--- src/rtl/vga_pkg.sv ---
// Shared timing constants, mode encodings and helpers
// for the 800x480 panel display path.
package vga_pkg;

  localparam int H_SYNC  = 128;
  localparam int H_BACK  = 88;
  localparam int H_VALID = 800;
  localparam int H_FRONT = 40;
  localparam int H_TOTAL = H_SYNC + H_BACK
                         + H_VALID + H_FRONT;

  localparam int V_SYNC  = 2;
  localparam int V_BACK  = 33;
  localparam int V_VALID = 480;
  localparam int V_FRONT = 10;
  localparam int V_TOTAL = V_SYNC + V_BACK
                         + V_VALID + V_FRONT;

  localparam int PIX_LEAD_DEF = 2;

  localparam int CW = 11;
  typedef logic [CW-1:0] cnt_t;

  localparam logic [9:0] PIX_NONE = 10'h3FF;

  typedef enum logic [3:0] {
    MODE_IDLE = 4'b0000,
    MODE_RGB  = 4'b0001,
    MODE_GRAY = 4'b0010,
    MODE_EDGE = 4'b0100
  } mode_e;

  function automatic logic in_win(
    input cnt_t c,
    input cnt_t lo,
    input cnt_t hi
  );
    return (c >= lo) && (c < hi);
  endfunction

endpackage

--- src/rtl/vga_ctrl_if.sv ---
// Bundle between the timing generator, the picture
// stage (pix request / colour return) and the panel.
interface vga_ctrl_if;

  logic [3:0]  keyin_raw;
  logic [23:0] color_in;
  logic [9:0]  pix_x;
  logic [9:0]  pix_y;
  logic [3:0]  keyin;
  logic        frame_start;
  logic        hsync;
  logic        vsync;
  logic        de;
  logic [23:0] rgb;

  modport master (
    input  keyin_raw,
    input  color_in,
    output pix_x,
    output pix_y,
    output keyin,
    output frame_start,
    output hsync,
    output vsync,
    output de,
    output rgb
  );

  modport slave (
    output keyin_raw,
    output color_in,
    input  pix_x,
    input  pix_y,
    input  keyin,
    input  frame_start,
    input  hsync,
    input  vsync,
    input  de,
    input  rgb
  );

endinterface

--- src/rtl/vga_timing_cnt.sv ---
// Free-running h/v raster counters with a registered
// frame_start pulse marking each pass through (0,0).
module vga_timing_cnt
  import vga_pkg::*;
#(
  parameter int H_TOT = H_TOTAL,
  parameter int V_TOT = V_TOTAL
) (
  input  logic clk_i,
  input  logic rst_i,
  output cnt_t cnt_h_o,
  output cnt_t cnt_v_o,
  output logic frame_start_o
);

  localparam cnt_t H_LAST = cnt_t'(H_TOT - 1);
  localparam cnt_t V_LAST = cnt_t'(V_TOT - 1);

  cnt_t h_q, h_d;
  cnt_t v_q, v_d;
  logic fs_q, fs_d;
  logic h_end, v_end;

  always_comb begin
    h_end = (h_q == H_LAST);
    v_end = (v_q == V_LAST);
    h_d   = h_end ? '0 : h_q + cnt_t'(1);
    v_d   = v_q;
    if (h_end) begin
      v_d = v_end ? '0 : v_q + cnt_t'(1);
    end
    // pulse follows the cycle spent at (0,0)
    fs_d = (h_q == '0) && (v_q == '0);
  end

  always_ff @(posedge clk_i or posedge rst_i) begin
    if (rst_i) begin
      h_q  <= '0;
      v_q  <= '0;
      fs_q <= 1'b0;
    end else begin
      h_q  <= h_d;
      v_q  <= v_d;
      fs_q <= fs_d;
    end
  end

  assign cnt_h_o       = h_q;
  assign cnt_v_o       = v_q;
  assign frame_start_o = fs_q;

endmodule

--- src/rtl/vga_ctrl.sv ---
// Display timing generator and pixel output stage:
// leads pix requests, registers sync/de/rgb, latches mode.
module vga_ctrl
  import vga_pkg::*;
#(
  parameter int H_SYNC   = vga_pkg::H_SYNC,
  parameter int H_BACK   = vga_pkg::H_BACK,
  parameter int H_VALID  = vga_pkg::H_VALID,
  parameter int H_FRONT  = vga_pkg::H_FRONT,
  parameter int V_SYNC   = vga_pkg::V_SYNC,
  parameter int V_BACK   = vga_pkg::V_BACK,
  parameter int V_VALID  = vga_pkg::V_VALID,
  parameter int V_FRONT  = vga_pkg::V_FRONT,
  parameter int PIX_LEAD = PIX_LEAD_DEF
) (
  input  logic       clk,
  input  logic       rst,
  vga_ctrl_if.master vif
);

  localparam int HA  = H_SYNC + H_BACK;
  localparam int VA  = V_SYNC + V_BACK;
  localparam int HT  = HA + H_VALID + H_FRONT;
  localparam int VT  = VA + V_VALID + V_FRONT;

  localparam cnt_t HA_LO  = cnt_t'(HA);
  localparam cnt_t HA_HI  = cnt_t'(HA + H_VALID);
  localparam cnt_t HR_LO  = cnt_t'(HA - PIX_LEAD);
  localparam cnt_t HR_HI  = cnt_t'(HA + H_VALID - PIX_LEAD);
  localparam cnt_t VA_LO  = cnt_t'(VA);
  localparam cnt_t VA_HI  = cnt_t'(VA + V_VALID);
  localparam cnt_t HS_END = cnt_t'(H_SYNC);
  localparam cnt_t VS_END = cnt_t'(V_SYNC);

  cnt_t cnt_h, cnt_v;
  logic frame_start;

  vga_timing_cnt #(
    .H_TOT (HT),
    .V_TOT (VT)
  ) u_cnt (
    .clk_i         (clk),
    .rst_i         (rst),
    .cnt_h_o       (cnt_h),
    .cnt_v_o       (cnt_v),
    .frame_start_o (frame_start)
  );

  logic v_in, hs_i, vs_i, de_i, req_i;

  // request window runs PIX_LEAD clocks ahead of de
  always_comb begin
    v_in  = in_win(cnt_v, VA_LO, VA_HI);
    hs_i  = cnt_h < HS_END;
    vs_i  = cnt_v < VS_END;
    de_i  = v_in && in_win(cnt_h, HA_LO, HA_HI);
    req_i = v_in && in_win(cnt_h, HR_LO, HR_HI);
  end

  assign vif.pix_x = req_i ? 10'(cnt_h - HR_LO)
                           : PIX_NONE;
  assign vif.pix_y = req_i ? 10'(cnt_v - VA_LO)
                           : PIX_NONE;

  logic        hs_q, vs_q, de_q;
  logic [23:0] rgb_q, rgb_d;
  logic [3:0]  key_q, key_d;

  always_comb begin
    rgb_d = de_i ? vif.color_in : 24'h0;
    key_d = frame_start ? vif.keyin_raw : key_q;
  end

  always_ff @(posedge clk or posedge rst) begin
    if (rst) begin
      hs_q  <= 1'b0;
      vs_q  <= 1'b0;
      de_q  <= 1'b0;
      rgb_q <= '0;
      key_q <= '0;
    end else begin
      hs_q  <= hs_i;
      vs_q  <= vs_i;
      de_q  <= de_i;
      rgb_q <= rgb_d;
      key_q <= key_d;
    end
  end

  assign vif.hsync       = hs_q;
  assign vif.vsync       = vs_q;
  assign vif.de          = de_q;
  assign vif.rgb         = rgb_q;
  assign vif.keyin       = key_q;
  assign vif.frame_start = frame_start;

endmodule
--- src/flat_wrapper.sv ---
// flat-port wrapper written by rule: the top's interface ports become plain ports
module vga_ctrl_flat import vga_pkg::*;
#(
  parameter int H_SYNC   = vga_pkg::H_SYNC,
  parameter int H_BACK   = vga_pkg::H_BACK,
  parameter int H_VALID  = vga_pkg::H_VALID,
  parameter int H_FRONT  = vga_pkg::H_FRONT,
  parameter int V_SYNC   = vga_pkg::V_SYNC,
  parameter int V_BACK   = vga_pkg::V_BACK,
  parameter int V_VALID  = vga_pkg::V_VALID,
  parameter int V_FRONT  = vga_pkg::V_FRONT,
  parameter int PIX_LEAD = PIX_LEAD_DEF
)
  (clk, rst, vif_keyin_raw, vif_color_in, vif_pix_x, vif_pix_y, vif_keyin, vif_frame_start, vif_hsync, vif_vsync, vif_de, vif_rgb);
  vga_ctrl_if vif_i ();
  input  logic clk;
  input  logic rst;
  input wire logic [$bits(vif_i.keyin_raw)-1:0] vif_keyin_raw;
  input wire logic [$bits(vif_i.color_in)-1:0] vif_color_in;
  output wire logic [$bits(vif_i.pix_x)-1:0] vif_pix_x;
  output wire logic [$bits(vif_i.pix_y)-1:0] vif_pix_y;
  output wire logic [$bits(vif_i.keyin)-1:0] vif_keyin;
  output wire logic [$bits(vif_i.frame_start)-1:0] vif_frame_start;
  output wire logic [$bits(vif_i.hsync)-1:0] vif_hsync;
  output wire logic [$bits(vif_i.vsync)-1:0] vif_vsync;
  output wire logic [$bits(vif_i.de)-1:0] vif_de;
  output wire logic [$bits(vif_i.rgb)-1:0] vif_rgb;
  assign vif_i.keyin_raw = vif_keyin_raw;
  assign vif_i.color_in = vif_color_in;
  assign vif_pix_x = vif_i.pix_x;
  assign vif_pix_y = vif_i.pix_y;
  assign vif_keyin = vif_i.keyin;
  assign vif_frame_start = vif_i.frame_start;
  assign vif_hsync = vif_i.hsync;
  assign vif_vsync = vif_i.vsync;
  assign vif_de = vif_i.de;
  assign vif_rgb = vif_i.rgb;
  vga_ctrl #(.H_SYNC(H_SYNC), .H_BACK(H_BACK), .H_VALID(H_VALID), .H_FRONT(H_FRONT), .V_SYNC(V_SYNC), .V_BACK(V_BACK), .V_VALID(V_VALID), .V_FRONT(V_FRONT), .PIX_LEAD(PIX_LEAD)) u_core (.clk(clk), .rst(rst), .vif(vif_i));
endmodule
--- config.mk ---
export PLATFORM = asap7
export DESIGN_NAME = vga_ctrl_flat
export DESIGN_NICKNAME = d
export VERILOG_FILES = /design/src/rtl/vga_pkg.sv /design/src/rtl/vga_ctrl_if.sv /design/src/rtl/vga_timing_cnt.sv /design/src/rtl/vga_ctrl.sv /design/src/flat_wrapper.sv
export SDC_FILE = /design/constraint.sdc
export NUM_CORES = 1
export LEC_CHECK = 0
export ABC_CLOCK_PERIOD_IN_PS = 410
export BUFFER_PORTS_ARGS = -buffer_cell BUFx2_ASAP7_75t_R
export CORE_ASPECT_RATIO = 1.1
export CORE_UTILIZATION = 30
export CORNER = TC
export CTS_BUF_LIST = BUFx4_ASAP7_75t_R
export DETAILED_ROUTE_END_ITERATION = 8
export PLACE_DENSITY_LB_ADDON = 0.15
export SYNTH_ARGS = -nofsm -noshare
export SYNTH_HDL_FRONTEND = slang
export SYNTH_SLANG_ARGS = --single-unit
--- constraint.sdc ---
# times in ps, capacitances in fF
create_clock -name clk -period 410 [get_ports clk]
set_input_delay 61.5 -clock clk [delete_from_list [all_inputs] [get_ports clk]]
set_output_delay 61.5 -clock clk [all_outputs]
set_load 0.5 [all_outputs]
# Yosys cells after proc, flatten, opt, wreduce, memory -nomap -nowiden
# Index checks and enable logic that the tools add are counted.
# word_totals
regBits,54
output_inout_bits,52
elab_cells,35
# classes
n_addsub,4
n_lt_le_gt_ge,8
eq_ne,2
n_mux,5
reduce_logical,8
# ops
cell,n
$lt A11 B10 Y1 const B,3
$mux W24,1
$add A11 B1 Y11 const B,2
$ge A11 B8 Y1 const B,2
$logic_not A11 Y1,2
$mux W11,2
$mux W10,2
$eq A11 B10 Y1 const B,1
$eq A11 B11 Y1 const B,1
$ge A11 B6 Y1 const B,1
$lt A11 B2 Y1 const B,1
$lt A11 B8 Y1 const B,1
$sub A10 B6 Y10 const B,1
$sub A10 B8 Y10 const B,1
$logic_and A1 B1 Y1,6

# Depth between registers and ports, before layout
# Gate-level depths: netlist (run 1).
# depth
ltp_word,4
ltp_mapped,8

# Hierarchy
# Synthesis (run 1) repeated with hierarchy kept, for this count alone.
# hier_totals
cells_unflattened,307
hier_area_um2,42.982
# modules_own_cells
mod,instances,cells_each,area_each_um2,seq_area_each_um2
vga_ctrl,1,190,25.544,11.751
vga_timing_cnt,1,117,17.438,8.719

# Least setup slack after synthesis (run 1)
# Ideal clock, no wire load.
# synth_path
path_type,reg2out
startpoint,reg u_core.u_cnt.h_q[8] (netlist: u_core.u_cnt.cnt_h_o[8])
endpoint,out vif_pix_x[3]
arrival_time_ps,285.7
required_time_ps,348.5
setup_slack_ps,62.8
stages_incl_launch_ff,9
path_buffers,3
path_cell_list,DFFASRHQNx1 -> BUFx6f -> OR5x1 -> OA21x2 -> OA211x2 -> BUFx6f -> AND3x4 -> BUFx12f -> NAND2x2
# synth_via
elab_chain_cells,4
word_cells_on_any_way,5
# synth_lines
item,line,source
start: declaration,vga_timing_cnt.sv:19,"cnt_t h_q, h_d;"
start signal: assignment,vga_timing_cnt.sv:38,h_q <= '0;
start signal: assignment,vga_timing_cnt.sv:42,h_q <= h_d;
$ge A11 B8 Y1 / $lt A11 B10 Y1 (equally long branches),vga_pkg.sv:38,return (c >= lo) && (c < hi);
$logic_and A1 B1 Y1 *,vga_pkg.sv:38,
$logic_and A1 B1 Y1 *,vga_ctrl.sv:57,"req_i = v_in && in_win(cnt_h, HR_LO, HR_HI);"
$mux W10 *,vga_ctrl.sv:60,assign vif.pix_x = req_i ? 10'(cnt_h - HR_LO)
end: declaration,flat_wrapper.sv:20,output wire logic [$bits(vif_i.pix_x)-1:0] vif_pix_x;
# Mark *: on every way between the ends. The rest lies on a longest branch, timed or not.

# Final worst setup path (run 1)
# layout_path
startpoint,reg u_core.u_cnt.h_q[5] (netlist: u_core.u_cnt.cnt_h_o[5])
endpoint,out vif_pix_x[9]
# layout_via
elab_chain_cells,4
word_cells_on_any_way,6
# layout_lines
item,line
$ge A11 B8 Y1 / $lt A11 B10 Y1 (equally long branches),vga_pkg.sv:38
$logic_and A1 B1 Y1,vga_pkg.sv:38
$logic_and A1 B1 Y1,vga_ctrl.sv:57
$mux W10 *,vga_ctrl.sv:60
# Marks and branches as above.

==> results of run 1 <==
==> power by group <==
part	internal, mW	total, mW	switching [mW]
combinational	0.00509	0.0138	0.00870
sequential	0.0910	0.0912	0.000168
clock	0.0266	0.0815	0.0549
total	0.123	0.187	0.0638
==> cell type report <==
type,instances,area (sq um),share of cell area (%)
clock buffer,5,0.510,0.921
clock inverter,3,0.496,0.894
inverter,44,2.01,3.63
multi-input combinational,158,17.3,31.2
sequential,54,20.5,36.9
tap,90,2.62,4.73
tie,54,2.36,4.26
timing repair buffer,117,9.68,17.5
==> worst max-delay path, stage by stage (launching register included) <==
cell	delay [ps]
DFFASRHQNx1	66
OR5x1	59
OA21x2	28
OA211x2	38
AND3x4	35
BUFx12f	25
NAND2x2	12
BUFx3	16
==> through the flow <==
step / hold slack [ps] / total power, mW
2_1_floorplan: 63.1 / 0.102
3_3_place_gp: 72.2 / 0.108
3_5_place_dp: 72.9 / 0.108
4_1_cts: 7.08 / 0.190
5_1_grt: 3.37 / 0.195
6_report: 8.61 / 0.187
==> flip-flops by register name (all words and copies together), names as in the netlist <==
| name | cells |
|---|---|
| u_core.vif.vsync | 1 |
| u_core.u_cnt.cnt_v_o | 11 |
| u_core.u_cnt.frame_start_o | 1 |
| u_core.u_cnt.cnt_h_o | 11 |
| u_core.vif.rgb | 24 |
| u_core.vif.de | 1 |
| u_core.vif.keyin | 4 |
| u_core.vif.hsync | 1 |
==> worst max path at each step <==
stage | start | endpoint | slack [ps]
floorplan | u_core.u_cnt.cnt_h_o[8] | vif_pix_x[3] | 63
global placement | u_core.u_cnt.cnt_v_o[1] | vif_pix_y[5] | 39
detailed placement | u_core.u_cnt.cnt_v_o[1] | vif_pix_y[5] | 35
CTS | u_core.u_cnt.cnt_v_o[2] | vif_pix_y[2] | 0.7
global route | u_core.u_cnt.cnt_v_o[2] | vif_pix_y[2] | -3
finish | u_core.u_cnt.cnt_h_o[5] | vif_pix_x[9] | 6
==> synthesized netlist by cell type, types with 8 or more instances <==
cell         instances  area (sq um)
XNOR2x2              9          1.44
AO21x1              13          1.14
NAND2x1              8         0.700
OAI21x1              8         0.933
XOR2x2              14          2.25
INVx1               43          1.88
DFFASRHQNx1         54          20.5
AND2x2              12          1.05
NAND2x2              9          1.31
OR3x1                9         0.787
OR2x2                8         0.700
AND3x1              31          2.71
BUFx2               11         0.802
==> layer usage <==
layer / vias to the layer above / GRT usage, % / share of wire, %
M7: - / 0 / 0
M6: 0 / 0 / 0
M5: 0 / 1.65 / 3.0
M4: 34 / 2.02 / 8.1
M3: 136 / 11.1 / 48
M2: 1643 / 12.7 / 41
M1: 1149 / - / -
==> cell families after synthesis <==
kind of cell              share of synthesized area (%)
and+or+nand+nor                                    25.0
buffers and inverters                              9.52
DFF                                                49.2
AOI/OAI and AO/OA                                  7.39
xor gates and xnor gates                           8.86
other                                             0.105
==> what timing repair did <==
item                                    CTS  global route
endpoints found under the setup margin   16            13
resized for setup                         3            19
setup buffers                             8             8
hold buffers                              0             0
pin swaps                                 0            10
cloned                                    0             1
==> qor.json, run 1 <==
{
  "global_routing": {
    "grt_pass1_vias": 2739,
    "grt_pass1_wl_um": 1380,
    "grt-ovfl-total": 0,
    "grtUsageTotal_pct": 5.62,
    "grt_max_degree": 55
  },
  "timing": {
    "timing.final.setup_violations": 0,
    "tightest_slew_ps": 237,
    "layout_worst_path_cycle_share_pct": 98.5,
    "rsz0062_at_grt": "true",
    "worst_slew_margin_rel_pct": 26.1,
    "final.setup_skew_ps": 4.62,
    "fmax_mhz": 2480,
    "slew_violations": 0,
    "min_period_ps": 404,
    "layout_setup_ws_ps": 6.19,
    "hold_viol_final": 0,
    "tns_ps": 0
  },
  "synth": {
    "synthDistinctLibCells": 32,
    "register_area_share_after_synthesis_pct": 49.2,
    "synth_area_per_cell_sq_um": 0.150,
    "synth-seq-cells": 54,
    "synthCells": 277,
    "main_flop_type_after_synthesis": "DFFASRHQNx1",
    "syn-cell-area_sq_um": 41.6,
    "synth_warnings": 1,
    "postSynth.asyncResetShare_pct": 100
  },
  "place": {
    "placed_cell_area_sq_um": 52.2,
    "placedCellCount": 500,
    "place.detailed.hpwl_um": 672,
    "count_of_buffers_inserted_at_the_top_level_ports": 81,
    "place_worst_setup_slack_ps": 34.6,
    "gp_routability_congestion": 0.495
  },
  "layout": {
    "area_growth_syn_to_layout_pct": 33.1,
    "final_common_cell": "BUFx2",
    "fillerInstances": 716,
    "final-instance-count-excl-fill": 525,
    "final_cell_mix": "BUFx2, DFFASRHQNx1, TIEHIx1",
    "final_core_utilization_pct": 40.8,
    "postLayoutCellArea_sq_um": 55.4,
    "antenna-diode-count": 0,
    "num-nets-final": 464,
    "final_layout_size_suffix_gt1_share_pct": 43.4
  },
  "floorplan": {
    "die_h_um": 14.4,
    "rows": 45,
    "top_level_ports": 82,
    "area_inside_the_core_boundary_sq_um": 136,
    "start_util_pct": 30.7,
    "floorplan.die_area_sq_um": 190,
    "die_w_um": 13.2
  },
  "hold_path": {
    "path_category_of_the_worst_min_delay_check": "in2reg",
    "whs_endpoint": "u_core.vif.rgb[8]",
    "hold_depth": 2,
    "timing.hold.worst.start": "vif_color_in[8]"
  },
  "detailed_routing": {
    "overall_routed_net_length_um": 891,
    "drt-m2-wl_um": 361,
    "drt_pre_antenna_iters": 2,
    "ant_nets": 0,
    "avgRoutedWirePerCell_um": 1.70,
    "detailedRoute.firstIterationViolations": 36,
    "route.detailed.drc": 0,
    "detailroute.wirelength.m4_um": 72,
    "vias_per_cell": 5.64,
    "m3WireLength_um": 431,
    "detailroute.via_count": 2962
  },
  "cts": {
    "clk_root_buffer_cell": "BUFx4",
    "tritoncts": "done",
    "clkTransAtPathRegs_ps": 33,
    "clock_latency_reported_for_the_late_side_of_the_worst_skew_pair_ps": 61,
    "clock_tree.buffer_depth": 2,
    "cts.sinks": 54,
    "cts_buffers": 5,
    "htree_levels": 2
  },
  "setup_path": {
    "crit_required_ps": 349,
    "timing.critical_path.to_type": "output pin",
    "ff2ff_path_depth": 6,
    "regToRegEndpoint": "u_core.u_cnt.cnt_v_o[5]",
    "timing.critical_path.from_type": "register",
    "critical_path_arrival_ps": 342,
    "critical_path.max_fanout": 5,
    "worst_r2r_startpoint": "u_core.u_cnt.cnt_h_o[1]",
    "reg2reg_slack_ps": 70,
    "criticalPathCategory": "reg2out"
  },
  "power_and_ir_drop": {
    "power_density_nw_per_um2": 3370,
    "power_leakage_nw": 49.9,
    "power.ir.vdd_worst_mv": 2.61
  },
  "status": {
    "outcome": "finished, final reports clean"
  },
  "job": {
    "cap_viol_max_count": 0
  }
}
Power figures use the tool's default switching activity.
==> inputs of run 2 (changes only) <==
--- a/config.mk
+++ b/config.mk
@@ -7,7 +7,7 @@
 export LEC_CHECK = 0
 export ABC_CLOCK_PERIOD_IN_PS = 410
 export BUFFER_PORTS_ARGS = -buffer_cell BUFx2_ASAP7_75t_R
-export CORE_ASPECT_RATIO = 1.1
+export CORE_ASPECT_RATIO = 0.5
 export CORE_UTILIZATION = 30
 export CORNER = TC
 export CTS_BUF_LIST = BUFx4_ASAP7_75t_R
==> qor.json, run 2 (same netlist as run 1, synthesis figures left out) <==
{
  "setup_path": {
    "timing.critical_path.from_type": "register",
    "crit_path_start": "u_core.u_cnt.cnt_v_o[3]",
    "reg2reg_slack": {"value": 56, "unit": "ps", "change": "-14 ps"},
    "critical_path_arrival": {"value": 343, "unit": "ps", "change": "about the same"},
    "crit_required": {"value": 349, "unit": "ps", "change": "about the same"},
    "regToRegEndpoint": "u_core.u_cnt.cnt_v_o[5]",
    "worst_r2r_startpoint": "u_core.u_cnt.cnt_h_o[1]",
    "ff2ff_path_depth": {"value": 6, "change": "unchanged"},
    "endpoint": "vif_pix_y[2]",
    "critical_path.max_fanout": {"value": 8, "change": "+3"},
    "criticalPathCategory": "reg2out",
    "timing.critical_path.to_type": "output pin"
  },
  "power_and_ir_drop": {
    "p_comb_share": {"value": 7.6, "unit": "%", "change": "+0.2 points"},
    "power.ir.vdd_worst": {"value": 1.21, "unit": "mV", "change": "-54%"},
    "power.share.clock": {"value": 41.8, "unit": "%", "change": "-1.9 points"},
    "internal-power": {"value": 0.121, "unit": "mW", "change": "-1.4%"},
    "seq_power_share": {"value": 50.6, "unit": "%", "change": "+1.7 points"},
    "netSwitchingPower": {"value": 0.0594, "unit": "mW", "change": "-6.8%"},
    "swShare": {"value": 32.9, "unit": "%", "change": "-1.3 points"},
    "power.total": {"value": 0.180, "unit": "mW", "change": "-3.3%"},
    "power_density": {"value": 3350, "unit": "nW/um^2", "change": "-0.52%"},
    "power_leakage": {"value": 49.0, "unit": "nW", "change": "-2.0%"}
  },
  "global_routing": {
    "grtUsageTotal": {"value": 5.78, "unit": "%", "change": "+0.16 points"},
    "grt_pass1_wl": {"value": 1440, "unit": "um", "change": "+4.4%"},
    "m3_usage": {"value": 11.9, "unit": "%", "change": "+0.78 points"},
    "grt-busiest-layer": "M2",
    "grt_pass1_vias": {"value": 2891, "change": "+5.5%"},
    "grt-ovfl-total": {"value": 0, "change": "unchanged"},
    "global_route.usage.m2": {"value": 12.4, "unit": "%", "change": "-0.27 points"},
    "grt_max_degree": {"value": 55, "change": "unchanged"},
    "global_route.usage.m4": {"value": 1.87, "unit": "%", "change": "-0.15 points"}
  },
  "timing": {
    "rsz0062_at_grt": "true",
    "final.setup_skew": {"value": 3.95, "unit": "ps", "change": "-0.669 ps"},
    "fmax": {"value": 2480, "unit": "MHz", "change": "about the same"},
    "layout_worst_path_cycle_share": {"value": 98.5, "unit": "%", "change": "about the same"},
    "slew_violations": {"value": 0, "change": "unchanged"},
    "hold_viol_final": {"value": 0, "change": "unchanged"},
    "min_period": {"value": 404, "unit": "ps", "change": "+0.201 ps"},
    "timing.final.setup_violations": {"value": 0, "change": "unchanged"},
    "post_route_hold_slack": {"value": 11.2, "unit": "ps", "change": "+2.61 ps"},
    "layout_setup_ws": {"value": 5.98, "unit": "ps", "change": "-0.201 ps"},
    "tightest_slew": {"value": 232, "unit": "ps", "change": "-4.01 ps"},
    "worst_slew_margin_rel": {"value": 27.3, "unit": "%", "change": "+1.3 points"}
  },
  "layout": {
    "fillerInstances": {"value": 675, "change": "-5.7%"},
    "final_common_cell": "BUFx2",
    "postLayoutCellArea": {"value": 53.9, "unit": "sq um", "change": "-2.8%"},
    "final_layout_size_suffix_gt1_share": {"value": 42.7, "unit": "%", "change": "-0.72 points"},
    "final-instance-count-excl-fill": {"value": 493, "change": "-6.1%"},
    "largest_register_ffs": {"value": 24, "change": "unchanged"},
    "final_cell_mix": "BUFx2, DFFASRHQNx1, TIEHIx1",
    "area_growth_syn_to_layout_pct": 29.4,
    "antenna-diode-count": {"value": 0, "change": "unchanged"},
    "num-nets-final": {"value": 463, "change": "-0.22%"}
  },
  "detailed_routing": {
    "detailroute.via_count": {"value": 2931, "change": "-1.0%"},
    "drt_pre_antenna_iters": {"value": 2, "change": "unchanged"},
    "ant_nets": {"value": 0, "change": "unchanged"},
    "vias_per_cell": {"value": 5.95, "change": "+5.4%"},
    "route.detailed.drc": {"value": 0, "change": "unchanged"},
    "avgRoutedWirePerCell": {"value": 1.84, "unit": "um", "change": "+8.5%"},
    "detailedRoute.firstIterationViolations": {"value": 78, "change": "+120%"},
    "overall_routed_net_length": {"value": 908, "unit": "um", "change": "+1.9%"}
  },
  "place": {
    "gp_routability_congestion": {"value": 0.529, "change": "+6.9%"},
    "place_worst_setup_slack": {"value": 43.7, "unit": "ps", "change": "+9.08 ps"},
    "placedCellCount": {"value": 468, "change": "-6.4%"},
    "place.detailed.hpwl": {"value": 694, "unit": "um", "change": "+3.4%"},
    "count_of_buffers_inserted_at_the_top_level_ports": {"value": 81, "change": "unchanged"},
    "placed_cell_area": {"value": 51.1, "unit": "sq um", "change": "-2.0%"}
  },
  "floorplan": {
    "area_inside_the_core_boundary": {"value": 135, "unit": "sq um", "change": "-0.81%"},
    "floorplan.die_area": {"value": 193, "unit": "sq um", "change": "+1.5%"},
    "die_h": {"value": 10.3, "unit": "um", "change": "-28%"},
    "start_util": {"value": 30.9, "unit": "%", "change": "+0.25 points"},
    "rows": {"value": 30, "change": "-33%"},
    "top_level_ports": {"value": 82, "change": "unchanged"},
    "die_w": {"value": 18.7, "unit": "um", "change": "+41%"}
  },
  "hold_path": {
    "path_category_of_the_worst_min_delay_check": "in2reg",
    "timing.hold.worst.start": "vif_color_in[14]"
  },
  "cts": {
    "clock_tree.buffer_depth": {"value": 2, "change": "unchanged"},
    "cts.sinks": {"value": 54, "change": "unchanged"},
    "clock_latency_reported_for_the_late_side_of_the_worst_skew_pair": {"value": 60, "unit": "ps", "change": "about the same"},
    "cts_buffers": {"value": 5, "change": "unchanged"},
    "clk_root_buffer_cell": "BUFx4",
    "tritoncts": "done",
    "htree_levels": {"value": 2, "change": "unchanged"},
    "clkTransAtPathRegs": {"value": 30, "unit": "ps", "change": "-3 ps"}
  },
  "status": {
    "outcome": "finished, final reports clean"
  },
  "job": {
    "cap_viol_max_count": {"value": 0, "change": "unchanged"}
  }
}
run 2: layout make-up:
class / instances / area (sq um) / area share (%)
Timing Repair Buffer: 116 / 9.46 / 17.6
Tie cell: 54 / 2.36 / 4.38
Inverter: 44 / 2.01 / 3.73
Multi-Input combinational cell: 158 / 17.2 / 31.8
Clock buffer: 5 / 0.510 / 0.947
Tap cell: 60 / 1.75 / 3.25
Clock inverter: 2 / 0.175 / 0.325
Sequential cell: 54 / 20.5 / 38.0
run 2: power by group through the flow:
stage	clock (mW)	combinational (mW)	sequential (mW)
after detailed placement	0	0.0137	0.0945
after global routing	0.0822	0.0149	0.0912
after CTS	0.0782	0.0137	0.0913
after global placement	0	0.0136	0.0945
final	0.0755	0.0137	0.0913
after floorplan	0	0.00741	0.0945
run 2: worst max-delay path, stage by stage, from the launching register on:
cell	delay, ps
DFFASRHQNx1	70
OA211x2	52
AOI21x1	20
OA211x2	33
AND3x4	39
INVx6	14
OR3x2	35
BUFx3	18
run 2: how the worst min path moves through the flow:
stage / slack (ps) / cells past startpoint / to
floorplan: 63 / 1 / u_core.vif.rgb[0]
global placement: 73 / 1 / u_core.u_cnt.cnt_h_o[0]
detailed placement: 72 / 1 / u_core.u_cnt.cnt_h_o[0]
CTS: 9 / 2 / u_core.vif.rgb[3]
global route: 7 / 2 / u_core.vif.rgb[14]
finish: 11 / 2 / u_core.vif.rgb[14]
run 2: through the flow:
step                      TNS [ps]  utilization (%)
after floorplan                  0                -
after global placement           0             38.0
after detailed placement         0             38.0
after CTS                        0             39.2
after global routing         -16.3             40.0
final                            0             40.0
run 2: routing by layer:
| layer | part of all wire, % | routed length (um) | vias up |
|---|---|---|---|
| M1 | - | - | 1146 |
| M2 | 39 | 353 | 1588 |
| M3 | 49 | 447 | 142 |
| M4 | 7.2 | 65 | 55 |
| M5 | 4.5 | 41 | 0 |
| M6 | 0 | 0 | 0 |
| M7 | 0 | 0 | - |
run 2: timing repair:
action / in CTS / in global routing
setup buffers: 11 / 7
pin swaps: 1 / 8
gates resized for setup: 2 / 18
setup endpoints to repair: 12 / 16
hold buffers: 0 / 0
==> inputs of run 3 (changes only) <==
--- a/config.mk
+++ b/config.mk
@@ -8,7 +8,7 @@
 export ABC_CLOCK_PERIOD_IN_PS = 410
 export BUFFER_PORTS_ARGS = -buffer_cell BUFx2_ASAP7_75t_R
 export CORE_ASPECT_RATIO = 0.5
-export CORE_UTILIZATION = 30
+export CORE_UTILIZATION = 56
 export CORNER = TC
 export CTS_BUF_LIST = BUFx4_ASAP7_75t_R
 export DETAILED_ROUTE_END_ITERATION = 8
==> qor.json, run 3 (same netlist as run 1, synthesis figures left out) <==
{
  "layout": {
    "largest_register_ffs": {"value": 24, "change": "unchanged"},
    "area_growth_syn_to_layout_pct": 28.3,
    "antenna-diode-count": {"value": 0, "change": "unchanged"},
    "final_common_cell": "BUFx2",
    "fillerInstances": {"value": 392, "change": "-42%"},
    "final_cell_mix": "BUFx2, DFFASRHQNx1, TIEHIx1",
    "final_core_utilization": {"value": 74.0, "unit": "%", "change": "+34 points"},
    "num-nets-final": {"value": 463, "change": "unchanged"},
    "final_layout_size_suffix_gt1_share": {"value": 43.1, "unit": "%", "change": "+0.36 points"}
  },
  "setup_path": {
    "timing.critical_path.to_type": "output pin",
    "cp_cell_sequence": "OR5x1 -> OA21x2 -> OA211x2 -> AND3x4 -> BUFx12f -> NAND2x2 -> BUFx3",
    "timing.critical_path.from_type": "register",
    "standard_cell_with_the_maximum_stage_delay_on_the_critical_path": "DFFASRHQNx1",
    "critical-path-top-delay-family": "simple AND/OR/NAND/NOR gates",
    "criticalPathCategory": "reg2out",
    "crit_required": {"value": 349, "unit": "ps", "change": "about the same"},
    "delay_of_the_slowest_cell_on_the_worst_path": {"value": 67, "unit": "ps", "change": "-3 ps"},
    "critical_path.max_fanout": {"value": 8, "change": "unchanged"},
    "worst-path-buf-inv": {"value": 2, "change": "unchanged"},
    "critical_path_arrival": {"value": 341, "unit": "ps", "change": "about the same"}
  },
  "floorplan": {
    "start_util": {"value": 57.7, "unit": "%", "change": "+27 points"},
    "top_level_ports": {"value": 82, "change": "unchanged"},
    "die_h": {"value": 8.10, "unit": "um", "change": "-22%"},
    "rows": {"value": 22, "change": "-27%"},
    "die_w": {"value": 14.2, "unit": "um", "change": "-24%"},
    "area_inside_the_core_boundary": {"value": 72.2, "unit": "sq um", "change": "-46%"},
    "floorplan.die_area": {"value": 115, "unit": "sq um", "change": "-40%"}
  },
  "global_routing": {
    "grt_pass1_wl": {"value": 1330, "unit": "um", "change": "-7.8%"},
    "grt_pass1_vias": {"value": 2751, "change": "-4.8%"},
    "grt_max_degree": {"value": 55, "change": "unchanged"},
    "grtUsageTotal": {"value": 9.02, "unit": "%", "change": "+3.2 points"},
    "grt-ovfl-total": {"value": 0, "change": "unchanged"}
  },
  "power_and_ir_drop": {
    "power_density": {"value": 3440, "unit": "nW/um^2", "change": "+2.7%"},
    "netSwitchingPower": {"value": 0.0614, "unit": "mW", "change": "+3.3%"},
    "swShare": {"value": 33.4, "unit": "%", "change": "+0.49 points"},
    "power.share.clock": {"value": 42.8, "unit": "%", "change": "+1.0 points"},
    "seq_power_share": {"value": 49.7, "unit": "%", "change": "-0.9 points"},
    "power_leakage": {"value": 48.6, "unit": "nW", "change": "-0.63%"},
    "p_comb_share": {"value": 7.6, "unit": "%", "change": "about the same"},
    "power.ir.vdd_worst": {"value": 1.96, "unit": "mV", "change": "+62%"},
    "power.total": {"value": 0.184, "unit": "mW", "change": "+1.8%"},
    "internal-power": {"value": 0.122, "unit": "mW", "change": "+1.1%"}
  },
  "cts": {
    "clkTransAtPathRegs": {"value": 31, "unit": "ps", "change": "about the same"},
    "hold_buffers": {"value": 0, "change": "unchanged"},
    "clock_latency_reported_for_the_late_side_of_the_worst_skew_pair": {"value": 60, "unit": "ps", "change": "about the same"},
    "clock_tree.buffer_depth": {"value": 2, "change": "unchanged"},
    "tritoncts": "done",
    "cts_buffers": {"value": 5, "change": "unchanged"},
    "cts.sinks": {"value": 54, "change": "unchanged"},
    "clk_root_buffer_cell": "BUFx4",
    "htree_levels": {"value": 2, "change": "unchanged"}
  },
  "timing": {
    "rsz0062_at_grt": "true",
    "fmax": {"value": 2480, "unit": "MHz", "change": "+0.34%"},
    "worst_slew_margin_rel": {"value": 23.0, "unit": "%", "change": "-4.3 points"},
    "tightest_slew": {"value": 246, "unit": "ps", "change": "+13.8 ps"},
    "final.setup_skew": {"value": 3.89, "unit": "ps", "change": "-0.0655 ps"},
    "tns": {"value": 0, "unit": "ps", "change": "unchanged"},
    "hold_viol_final": {"value": 0, "change": "unchanged"},
    "timing.final.setup_violations": {"value": 0, "change": "unchanged"},
    "slew_violations": {"value": 0, "change": "unchanged"},
    "layout_worst_path_cycle_share": {"value": 98.2, "unit": "%", "change": "-0.34 points"},
    "min_period": {"value": 403, "unit": "ps", "change": "-1.38 ps"}
  },
  "detailed_routing": {
    "ant_nets": {"value": 0, "change": "unchanged"},
    "drt_pre_antenna_iters": {"value": 2, "change": "unchanged"},
    "avgRoutedWirePerCell": {"value": 1.76, "unit": "um", "change": "-4.5%"},
    "detailedRoute.firstIterationViolations": {"value": 49, "change": "-37%"},
    "detailroute.via_count": {"value": 3050, "change": "+4.1%"},
    "overall_routed_net_length": {"value": 841, "unit": "um", "change": "-7.4%"},
    "route.detailed.drc": {"value": 0, "change": "unchanged"},
    "vias_per_cell": {"value": 6.38, "change": "+7.3%"}
  },
  "place": {
    "gp_routability_congestion": {"value": 0.592, "change": "+12%"},
    "place.detailed.hpwl": {"value": 618, "unit": "um", "change": "-11%"},
    "count_of_buffers_inserted_at_the_top_level_ports": {"value": 81, "change": "unchanged"}
  },
  "hold_path": {
    "path_category_of_the_worst_min_delay_check": "in2reg"
  },
  "status": {
    "outcome": "finished, final reports clean"
  },
  "job": {
    "cap_viol_max_count": {"value": 0, "change": "unchanged"}
  }
}
[run 3: metal layers]
layer	wire, um	global-route usage, %	vias to the layer above
M2	287	20.8	1629
M6	0	0	0
M7	0	0	-
M4	109	3.48	48
M1	-	-	1147
M3	410	17.7	226
M5	34	2.50	0
[run 3: path summary, 6_finish.rpt]
path / start / to / slack [ps] / depth (start not counted)
min in group asynchronous: rst / u_core.vif.rgb[2] / 48 / 2
setup reg to reg: u_core.u_cnt.cnt_h_o[1] / u_core.u_cnt.cnt_v_o[5] / 59 / 5
hold reg to reg: u_core.u_cnt.cnt_h_o[0] / u_core.u_cnt.cnt_h_o[0] / 72 / 1
setup / recovery: u_core.u_cnt.cnt_h_o[9] / vif_pix_y[6] / 7 / 7
max in group asynchronous: rst / u_core.u_cnt.cnt_v_o[9] / 304 / 2
hold / removal: vif_color_in[15] / u_core.vif.rgb[15] / 11 / 2
[run 3: cell type report]
class / count / area, sq um / area share [%]
sequential: 54 / 20.5 / 38.3
multi-input combinational: 158 / 17.2 / 32.2
timing repair buffer: 116 / 9.32 / 17.4
tie: 54 / 2.36 / 4.42
inverter: 44 / 2.01 / 3.77
tap: 44 / 1.28 / 2.40
clock buffer: 5 / 0.510 / 0.955
clock inverter: 3 / 0.262 / 0.491
[run 3: power by group through the flow]
| stage | registers [mW] | logic (mW) | clock network [mW] |
|---|---|---|---|
| 6_report | 0.0913 | 0.0139 | 0.0786 |
| 5_1_grt | 0.0912 | 0.0148 | 0.0846 |
| 4_1_cts | 0.0913 | 0.0137 | 0.0803 |
| 3_5_place_dp | 0.0945 | 0.0137 | 0 |
| 3_3_place_gp | 0.0945 | 0.0136 | 0 |
| 2_1_floorplan | 0.0945 | 0.00741 | 0 |
[run 3: through the flow]
step / hold WS (ps) / cell area, sq um / worst slack, ps / cells
2_1_floorplan: 63.1 / 44.0 / 62.8 / 330
3_3_place_gp: 71.9 / 50.7 / 52.4 / 451
3_5_place_dp: 72.8 / 50.7 / 48.6 / 451
4_1_cts: 9.58 / 52.7 / 1.01 / 472
5_1_grt: 6.84 / 53.4 / -1.65 / 478
6_report: 10.5 / 53.4 / 7.37 / 478
[run 3: what timing repair did]
item | in CTS | in global routing
setup buffers | 13 | 6
setup endpoints to repair | 15 | 14
gates resized for setup | 1 | 9
pin swaps | 1 | 11
hold endpoints to repair | 0 | 0
